File: config.mk
export PLATFORM = asap7
export DESIGN_NAME = lsu_align_unit
export DESIGN_NICKNAME = d
export VERILOG_FILES = /design/src/rtl/lsu_pkg.sv /design/src/rtl/lsu_extend.sv /design/src/rtl/lsu_align_unit.sv
export SDC_FILE = /design/constraint.sdc
export NUM_CORES = 1
export LEC_CHECK = 0
export BUFFER_PORTS_ARGS = -buffer_cell BUFx2_ASAP7_75t_R
export CORE_UTILIZATION = 53
export CORNER = BC
export DETAILED_ROUTE_END_ITERATION = 8
export HOLD_SLACK_MARGIN = 3.0
export PLACE_DENSITY = 0.79
export SYNTH_ARGS = -nofsm -noshare
export SYNTH_HDL_FRONTEND = slang
export SYNTH_SLANG_ARGS = --single-unit
File: constraint.sdc
# times in ps, capacitances in fF
create_clock -name clk -period 250 [get_ports clk]
set_clock_uncertainty 15 [all_clocks]
set_input_delay 25 -clock clk [delete_from_list [all_inputs] [get_ports clk]]
set_output_delay 25 -clock clk [all_outputs]
set_load 10 [all_outputs]
File: src/rtl/lsu_pkg.sv
// Shared types for the load/store alignment engine: funct3 encodings,
// access size, FSM state, and the size-to-byte-count helper.
package lsu_pkg;

    localparam logic [2:0] LB  = 3'b000;
    localparam logic [2:0] LH  = 3'b001;
    localparam logic [2:0] LW  = 3'b010;
    localparam logic [2:0] LD  = 3'b011;
    localparam logic [2:0] LBU = 3'b100;
    localparam logic [2:0] LHU = 3'b101;
    localparam logic [2:0] LWU = 3'b110;
    localparam logic [2:0] SB  = 3'b000;
    localparam logic [2:0] SH  = 3'b001;
    localparam logic [2:0] SW  = 3'b010;
    localparam logic [2:0] SD  = 3'b011;

    typedef enum logic [1:0] {SZ_B, SZ_H, SZ_W, SZ_D} size_t;

    typedef enum logic [2:0] {IDLE, ACC0, ACC1, RESP, FAULT_RESP} state_t;

    function automatic logic [3:0] size_bytes(input size_t s);
        case (s)
            SZ_B:    return 4'd1;
            SZ_H:    return 4'd2;
            SZ_W:    return 4'd4;
            default: return 4'd8;
        endcase
    endfunction

endpackage

File: src/rtl/lsu_extend.sv
// Extracts a load value from a two-word read buffer at a byte offset and
// sign- or zero-extends it to XLEN. Purely combinational.
module lsu_extend
    import lsu_pkg::*;
#(
    parameter int XLEN = 32,
    localparam int OB  = $clog2(XLEN / 8)
) (
    input  logic [2*XLEN-1:0] data_buf,
    input  logic [OB-1:0]     off,
    input  size_t             size,
    input  logic              uns,
    output logic [XLEN-1:0]   result
);

    logic [XLEN-1:0] low;
    logic [XLEN-1:0] mask;
    logic            sign;

    always_comb begin
        low  = XLEN'(data_buf >> {off, 3'b000});
        mask = '1;
        sign = low[XLEN-1];
        case (size)
            SZ_B: begin mask = XLEN'(8'hFF);         sign = low[7];  end
            SZ_H: begin mask = XLEN'(16'hFFFF);      sign = low[15]; end
            SZ_W: begin mask = XLEN'(32'hFFFF_FFFF); sign = low[31]; end
            default: begin mask = '1; sign = low[XLEN-1]; end
        endcase
        result = (low & mask) | ((sign && !uns) ? ~mask : '0);
    end

endmodule

File: src/rtl/lsu_align_unit.sv
// Load/store alignment engine: byte enables, lane shifting, load extension,
// and optional two-transaction splitting of word-crossing accesses.
module lsu_align_unit
    import lsu_pkg::*;
#(
    parameter int XLEN             = 32,
    parameter bit SPLIT_MISALIGNED = 1'b1,
    localparam int NB  = XLEN / 8,
    localparam int OB  = $clog2(NB),
    localparam int NB2 = 2 * NB
) (
    input  logic            clk,
    input  logic            reset,
    input  logic            req_valid,
    output logic            req_ready,
    input  logic            req_store,
    input  logic [2:0]      req_funct3,
    input  logic [XLEN-1:0] req_addr,
    input  logic [XLEN-1:0] req_wdata,
    output logic            mem_valid,
    input  logic            mem_ready,
    output logic            mem_we,
    output logic [XLEN-1:0] mem_addr,
    output logic [XLEN-1:0] mem_wdata,
    output logic [NB-1:0]   mem_be,
    input  logic [XLEN-1:0] mem_rdata,
    output logic            resp_valid,
    output logic [XLEN-1:0] resp_rdata,
    output logic            resp_fault
);

    state_t             state;
    logic [OB-1:0]      off_q;
    size_t              size_q;
    logic               uns_q;
    logic               store_q;
    logic               cross_q;
    logic [NB-1:0]      be_hi_q;
    logic [XLEN-1:0]    wdata_hi_q;
    logic [2*XLEN-1:0]  buf_q;

    size_t              req_size;
    logic [OB-1:0]      req_off;
    logic [3:0]         req_bytes;
    logic               req_cross;
    logic               req_illegal;
    logic [NB2-1:0]     mask_wide;
    logic [2*XLEN-1:0]  wdata_wide;
    logic [2*XLEN-1:0]  buf_next;
    logic [XLEN-1:0]    ext_result;

    always_comb begin
        req_size    = size_t'(req_funct3[1:0]);
        req_off     = req_addr[OB-1:0];
        req_bytes   = size_bytes(req_size);
        req_cross   = (5'(req_off) + 5'(req_bytes)) > 5'(NB);
        req_illegal = (req_funct3 == 3'b111)
                    || ((XLEN == 32) && (req_funct3[1:0] == 2'b11))
                    || ((XLEN == 32) && (req_funct3 == LWU))
                    || (req_store && req_funct3[2]);
        // The upper halves of these wide shifts are exactly the second-beat lanes.
        mask_wide   = NB2'((16'd1 << req_bytes) - 16'd1) << req_off;
        wdata_wide  = {{XLEN{1'b0}}, req_wdata} << {req_off, 3'b000};
        buf_next    = (state == ACC1) ? {mem_rdata, buf_q[XLEN-1:0]}
                                      : {buf_q[2*XLEN-1:XLEN], mem_rdata};
    end

    // Extension works on the buffer as it will look after this beat, so the
    // response can be registered on the same edge as the final bus beat.
    lsu_extend #(.XLEN(XLEN)) u_extend (
        .data_buf (buf_next),
        .off      (off_q),
        .size     (size_q),
        .uns      (uns_q),
        .result   (ext_result)
    );

    always_ff @(posedge clk) begin
        if (reset) begin
            state      <= IDLE;
            req_ready  <= 1'b1;
            mem_valid  <= 1'b0;
            mem_we     <= 1'b0;
            mem_addr   <= '0;
            mem_wdata  <= '0;
            mem_be     <= '0;
            resp_valid <= 1'b0;
            resp_rdata <= '0;
            resp_fault <= 1'b0;
            off_q      <= '0;
            size_q     <= SZ_B;
            uns_q      <= 1'b0;
            store_q    <= 1'b0;
            cross_q    <= 1'b0;
            be_hi_q    <= '0;
            wdata_hi_q <= '0;
            buf_q      <= '0;
        end else begin
            case (state)
                IDLE: if (req_valid) begin
                    req_ready  <= 1'b0;
                    off_q      <= req_off;
                    size_q     <= req_size;
                    uns_q      <= req_funct3[2];
                    store_q    <= req_store;
                    cross_q    <= req_cross;
                    be_hi_q    <= mask_wide[NB2-1:NB];
                    wdata_hi_q <= wdata_wide[2*XLEN-1:XLEN];
                    if (req_illegal || (req_cross && !SPLIT_MISALIGNED)) begin
                        state      <= FAULT_RESP;
                        resp_valid <= 1'b1;
                        resp_fault <= 1'b1;
                        resp_rdata <= '0;
                    end else begin
                        state     <= ACC0;
                        mem_valid <= 1'b1;
                        mem_we    <= req_store;
                        mem_addr  <= {req_addr[XLEN-1:OB], {OB{1'b0}}};
                        mem_be    <= mask_wide[NB-1:0];
                        mem_wdata <= wdata_wide[XLEN-1:0];
                    end
                end
                ACC0: if (mem_ready) begin
                    buf_q[XLEN-1:0] <= mem_rdata;
                    if (cross_q) begin
                        state     <= ACC1;
                        mem_addr  <= mem_addr + XLEN'(NB);
                        mem_be    <= be_hi_q;
                        mem_wdata <= wdata_hi_q;
                    end else begin
                        state      <= RESP;
                        mem_valid  <= 1'b0;
                        mem_we     <= 1'b0;
                        mem_be     <= '0;
                        mem_wdata  <= '0;
                        resp_valid <= 1'b1;
                        resp_rdata <= store_q ? '0 : ext_result;
                    end
                end
                ACC1: if (mem_ready) begin
                    buf_q[2*XLEN-1:XLEN] <= mem_rdata;
                    state      <= RESP;
                    mem_valid  <= 1'b0;
                    mem_we     <= 1'b0;
                    mem_be     <= '0;
                    mem_wdata  <= '0;
                    resp_valid <= 1'b1;
                    resp_rdata <= store_q ? '0 : ext_result;
                end
                RESP, FAULT_RESP: begin
                    state      <= IDLE;
                    req_ready  <= 1'b1;
                    resp_valid <= 1'b0;
                    resp_fault <= 1'b0;
                    resp_rdata <= '0;
                end
                default: begin
                    state     <= IDLE;
                    req_ready <= 1'b1;
                end
            endcase
        end
    end

endmodule

==> results.md, run 1 <==
- Distinct cells, synth: 44
- Post-DP HPWL: 3101 um
- Syn_area_per_cell: 0.1194 sq um
- IO Port Bufs: 206
- CP Class: reg2reg
- Failing checks: setup timing
- CTS sink cnt: 196
- Hold Path Cell Cnt: 7
- Final Util: 0.6938
- Clock tree buffer depth: 2
- Final worst path period share: 1.026
- Vias: 16480
- IO Count: 209
- Die footprint: 402.6 sq um
- CP max stage delay: 47 ps
- Pwr per Cell Area: 18790 nW/um^2
- Cell Chain, Critical Path: BUFx3, BUFx6f, OR3x1, OA211x2, OR3x1, OA211x2, OA21x2
- CTS tree: done
- Final Max Slew Viols: 0
- DR pass1 iterations: 6
- Fin crit period: 256.4 ps
- Drt initial violations: 636
- Routed len/inst: 2.294 um
- Multi-input gate area: 97.77 sq um
- Most common cell after layout, fill and taps aside: BUFx2
- CORE AREA: 321.4 sq um
- CP delay by family, top: compound AO/OA/AOI/OAI gates
- Worst Path Max Fanout: 35
- VDD IR max: 8.071 mV
- Residual DRC count: 0
- R2R cell count: 7
- Clock root buffer: BUFx4
- Antenna fix cells: 0
- Vias in the first global route: 14600
- RSZ-0062 raised after global routing: yes
- Critical-path cell with the highest stage delay: DFFHQNx1
- Crit start category: flop
- GRT Overall Usage: 0.1407
- Slew @ Worst Pin: 126.0 ps
- CTS H-tree depth: 4
- Tot Pwr: 4.190 mW
- Worst path bufs/invs: 2
- Nets: 2077
- Final setup fails: 7
- Placed cell area: 190.6 sq um
- Register area share after synthesis: 0.3304
- Largest net degree at the start of global routing: 65
- Clk Latency, worst-skew pair: 69 ps
- Final instance area: 223.0 sq um
- Sequential Area: 57.17 sq um
- Final Hold Fails: 0
- Crit end category: flop
- Highest-count cells in the layout ignoring fill and taps: BUFx2 (545), DFFHQNx1 (195), INVx1 (191)
- Leak: 146.1 nW
- Syn-to-layout area delta: 28.92%
- Share of cells above drive strength 1: 0.5488
- Die X: 20.07 um
- Status: complete, but fails checks
- Hold Path Class: in2reg
- Fillcell total: 1450
- Worst EP required: 298 ps
- Site row count: 66
- Worst path depth: 7
- Clock buffer count from CTS: 17
- Mapped Area: 173.0 sq um
- Fmax: 3900 MHz
- Antenna viol nets, final: 0
- Clk slew on worst S/H paths: 16 ps
- Slew margin rel.: 0.6061
- Mapped Cells: 1449
- Arrival @ worst endpoint: 304 ps
- Setup WS post-layout: -6.418 ps
- DRT Wirelength: 4859 um
- Max-cap violations: 0
- Final hold slack: 5.810 ps
- First-pass GRT wire length: 7445 um
- Routability cong.: 0.5956
- Die H: 20.07 um
- Warnings from Yosys: 1
- Synth Register Bits: 196
- Vias per cell: 7.782
- Gr ovfl total: 0
- Initial Utilization: 0.5382
[sequential cells by signal (all words and copies together) (netlist names)]
name / flops
size_q: 2
resp_rdata: 32
resp_fault: 1
mem_valid: 1
store_q: 1
req_ready: 1
uns_q: 1
resp_valid: 1
mem_wdata: 32
mem_we: 1
be_hi_q: 4
buf_q: 56
state: 3
wdata_hi_q: 24
mem_be: 4
off_q: 2
mem_addr: 30
[synthesized netlist by cell type]
library cell	number	area share
DFFHQNx1	196	0.33
INVx1	194	0.049
OA211x2	169	0.11
AO21x1	125	0.063
BUFx2	112	0.047
OA21x2	100	0.059
NAND2x1	92	0.047
AND2x2	89	0.045
OR3x1	51	0.026
AO221x1	46	0.039
AND3x1	42	0.021
NOR2x1	31	0.016
AO22x1	30	0.023
AOI21x1	25	0.017
OR2x2	25	0.013
OAI21x1	22	0.015
OR4x1	14	0.0083
BUFx3	13	0.0066
OAI22x1	11	0.0093
OA33x2	8	0.0067
OA31x2	7	0.0089
AND4x1	5	0.0030
AOI22x1	5	0.0042
OR5x1	4	0.0027
AO32x1	3	0.0020
OA22x2	3	0.0025
OR4x2	3	0.0020
AND5x1	2	0.0013
AO211x2	2	0.0027
AOI211x1	2	0.0020
AOI221x1	2	0.0024
BUFx4f	2	0.0013
BUFx6f	2	0.0017
OR3x4	2	0.0015
AND2x4	1	0.00084
AND3x2	1	0.00059
AO222x2	1	0.0010
AO22x2	1	0.00084
AO31x2	1	0.0013
BUFx5	1	0.00067
INVx2	1	0.00034
TIELOx1	1	0.00025
XNOR2x1	1	0.0010
XOR2x2	1	0.00093
[cells by family (layout without fill, tap and decap cells)]
| group | count (synthesis) | in the layout | share of synthesized area |
|---|---|---|---|
| xor gates and xnor gates | 2 | 2 | 0.001939 |
| other | 1 | 2 | 0.0002529 |
| buffers and inverters | 325 | 861 | 0.1069 |
| DFF | 196 | 196 | 0.3304 |
| AOI/OAI and AO/OA | 563 | 563 | 0.3733 |
| and+or+nand+nor | 362 | 362 | 0.1871 |
[metrics by stage]
step	cells	setup TNS, ps	setup WS [ps]
6_report	2118	-26.97	-6.418
5_1_grt	2118	-9.004	-2.892
4_1_cts	2092	-1.584	-0.7812
3_5_place_dp	1737	-4.848	-1.541
3_3_place_gp	1737	0	2.261
2_1_floorplan	1450	-2.143	-1.536
[worst reg2reg max path: stages (launching register included)]
cell	delay [ps]
DFFHQNx1	47
BUFx3	26
BUFx6f	23
OR3x1	48
OA211x2	27
OR3x1	21
OA211x2	28
OA21x2	18
[power by group]
group	internal (mW)	leakage [nW]	switching, mW	total, mW
Combinational	0.765	109	0.970	1.74
Clock	0.463	4.83	0.530	0.993
Sequential	1.38	32.1	0.0773	1.46
Total	2.61	146	1.58	4.19
[metal layers]
| metal | routed length (um) | track usage | part of all wire | vias up |
|---|---|---|---|---|
| M3 | 2340 | 0.2828 | 0.48 | 1489 |
| M2 | 1675 | 0.3241 | 0.34 | 8612 |
| M6 | 2 | 0 | 0.00041 | 0 |
| M7 | 0 | 0 | 0 | - |
| M4 | 657 | 0.04059 | 0.14 | 220 |
| M5 | 182 | 0.03753 | 0.037 | 4 |
| M1 | - | - | - | 6158 |
[area by class of cell]
type	count	area share
Tap cell	132	0.01726
Tie cell	2	0.0003923
Clock buffer	19	0.01648
Clock inverter	13	0.01164
Multi-Input combinational cell	927	0.4385
Sequential cell	196	0.2564
Inverter	195	0.03851
Timing Repair Buffer	634	0.2209
[repair_timing]
action	4_1_cts	5_1_grt
pin swaps	1	6
resized for setup	0	15
setup endpoints to repair	6	54
gates cloned	0	2
hold buffers	323	15
hold endpoints to repair	164	15
setup buffers	0	9
[worst paths after layout]
path | start | slack, ps | to
setup / recovery | state[1] | -6 | resp_rdata[2]
hold / removal | req_addr[17] | 6 | mem_addr[17]
setup reg to reg | state[1] | -6 | resp_rdata[2]
hold reg to reg | mem_addr[31] | 32 | mem_addr[31]
No activity file was read; power rests on OpenSTA's default activity.
==> run 2: changes to the inputs <==
Settings changed: CORE_UTILIZATION 53 to 62, PLACE_DENSITY 0.79 to 0.87, REMOVE_ABC_BUFFERS set to 1.
Clock period 250 ps to 305 ps, I/O delays scaled along.
==> results.md, run 2 (synthesis gave the netlist of run 1 again) <==
- Finished Layout Cells: 1994
- CTS sink cnt: 196
- VDD IR max: 7.225 mV
- Initial Utilization: 0.6314
- Vias in the first global route: 14580
- Die X: 18.70 um
- Clk slew on worst S/H paths: 16 ps
- Clk Latency, worst-skew pair: 67 ps
- Max-cap violations: 0
- Nets: 1963
- GRT Overall Usage: 0.1576
- Crit end category: flop
- Most common cell after layout, fill and taps aside: BUFx2
- Tot Pwr: 3.377 mW
- R2R Path Start: state[0]
- CORE AREA: 273.9 sq um
- Largest registers: buf_q: 56 flops, mem_wdata: 32 flops, resp_rdata: 32 flops
- Hold Path Class: in2reg
- Final worst path period share: 0.9670
- RSZ-0062 raised after global routing: no
- Gr ovfl total: 0
- Setup bufs post-CTS: 0
- Fmax: 3391 MHz
- First-pass GRT wire length: 7223 um
- Slew margin rel.: 0.4553
- CP Class: reg2reg
- DR pass1 iterations: 5
- Share of cells above drive strength 1: 0.5176
- Status: finished clean
- Residual DRC count: 0
- Antenna viol nets, final: 0
- Pre-CTS setup slack: 15.27 ps
- Routability cong.: 0.5943
- Crit start category: flop
- Most flops, register: buf_q
- Critical-path cell with the highest stage delay: AOI21x1
- Placed cell area: 185.9 sq um
- IO Port Bufs: 206
- Largest net degree at the start of global routing: 70
- Fin crit period: 294.9 ps
- Drt initial violations: 587
- Fillcell total: 1168
- Routed len/inst: 2.356 um
- Final Hold Fails: 0
- Placed Instances: 1691
- CTS tree: done
- Post-CTS resize count: 0
- DRT M2 WL: 1392 um
- Worst Path Max Fanout: 40
- Clock tree buffer depth: 2
- Post-DP HPWL: 2850 um
- CP max stage delay: 51 ps
- Worst hold path startpoint: req_wdata[7]
- Final setup fails: 0
- DRT Wirelength: 4697 um
- Max reg flops: 56
- Syn-to-layout area delta: 23.19%
- Worst path bufs/invs: 4
- Die footprint: 349.8 sq um
- Arrival @ worst endpoint: 337 ps
- M4 wire length: 776 um
- Setup WS post-layout: 10.08 ps
- CTS H-tree depth: 4
- Final instance area: 213.1 sq um
- Leak: 136.0 nW
- M3 WL: 2307 um
- Site row count: 61
- Final TNS setup: 0 ps
- Crit. Startpoint: state[0]
- Clock buffer count from CTS: 17
- Cell Chain, Critical Path: BUFx3, INVx1, AND3x1, BUFx3, AOI21x1, AO21x1, AOI21x1, BUFx2
- Clock root buffer: BUFx4
- Antenna fix cells: 0
- Worst EP required: 347 ps
- IO Count: 209
- Vias: 16010
- CP delay by family, top: buffers and inverters
- Pwr per Cell Area: 15850 nW/um^2
- Highest-count cells in the layout ignoring fill and taps: BUFx2 (477), DFFHQNx1 (196), INVx1 (193)
- Die H: 18.70 um
- Slew @ Worst Pin: 174.3 ps
- Vias per cell: 8.029
- Final Max Slew Viols: 0
[run 2: cell count changes in the layout (fill, tap and decap cells not counted), sizes merged]
| cell | change |
|---|---|
| BUF | -114 |
| INV | -5 |
| CKINVDC | +5 |
[run 2: final timing paths]
check / cells past startpoint / endpoint / slack [ps]
worst max-delay path: 8 / mem_addr[28] / 10
worst max register to register: 8 / mem_addr[28] / 10
worst min-delay path: 4 / mem_wdata[7] / 5
worst min register to register: 2 / mem_be[3] / 30
[run 2: area by class of cell]
class	instances	area, sq um	area share
Clock buffer	19	3.835	0.01800
Multi-Input combinational cell	927	97.29	0.4566
Timing Repair Buffer	520	38.94	0.1828
Clock inverter	13	3.630	0.01704
Tie cell	2	0.08748	0.0004106
Inverter	195	8.573	0.04024
Tap cell	122	3.558	0.01670
Sequential cell	196	57.15	0.2682
[run 2: through the flow]
stage	utilization	hold WS, ps
global placement	0.6785	29.80
global route	0.7778	3.520
CTS	0.7762	3.215
detailed placement	0.6785	29.68
finish	0.7778	4.666
floorplan	-	10.23
[run 2: power by group]
part	leakage [nW]	internal (mW)	switching, mW	total, mW
Combinational	98.8	0.554	0.768	1.32
Sequential	32.0	1.13	0.0711	1.21
Clock	5.17	0.401	0.449	0.850
Total	136	2.09	1.29	3.38
[run 2: routing by layer]
metal | GRT usage | part of all wire | vias to the layer above
M5 | 0.04062 | 0.047 | 2
M1 | - | - | 5930
M7 | 0 | 0 | -
M2 | 0.3475 | 0.30 | 8118
M3 | 0.3293 | 0.49 | 1726
M4 | 0.05079 | 0.17 | 233
M6 | 0 | 0 | 0
[run 2: repair_timing]
item,in CTS,in global routing
hold buffers,265,6
endpoints found under the setup margin,0,0
endpoints found under the hold margin,151,6
[run 2: worst register-to-register path, stage by stage (launching register included)]
cell and delay [ps]:
DFFHQNx1 45, BUFx3 24, INVx1 23, AND3x1 25
BUFx3 42, AOI21x1 52, AO21x1 37, AOI21x1 8
BUFx2 15
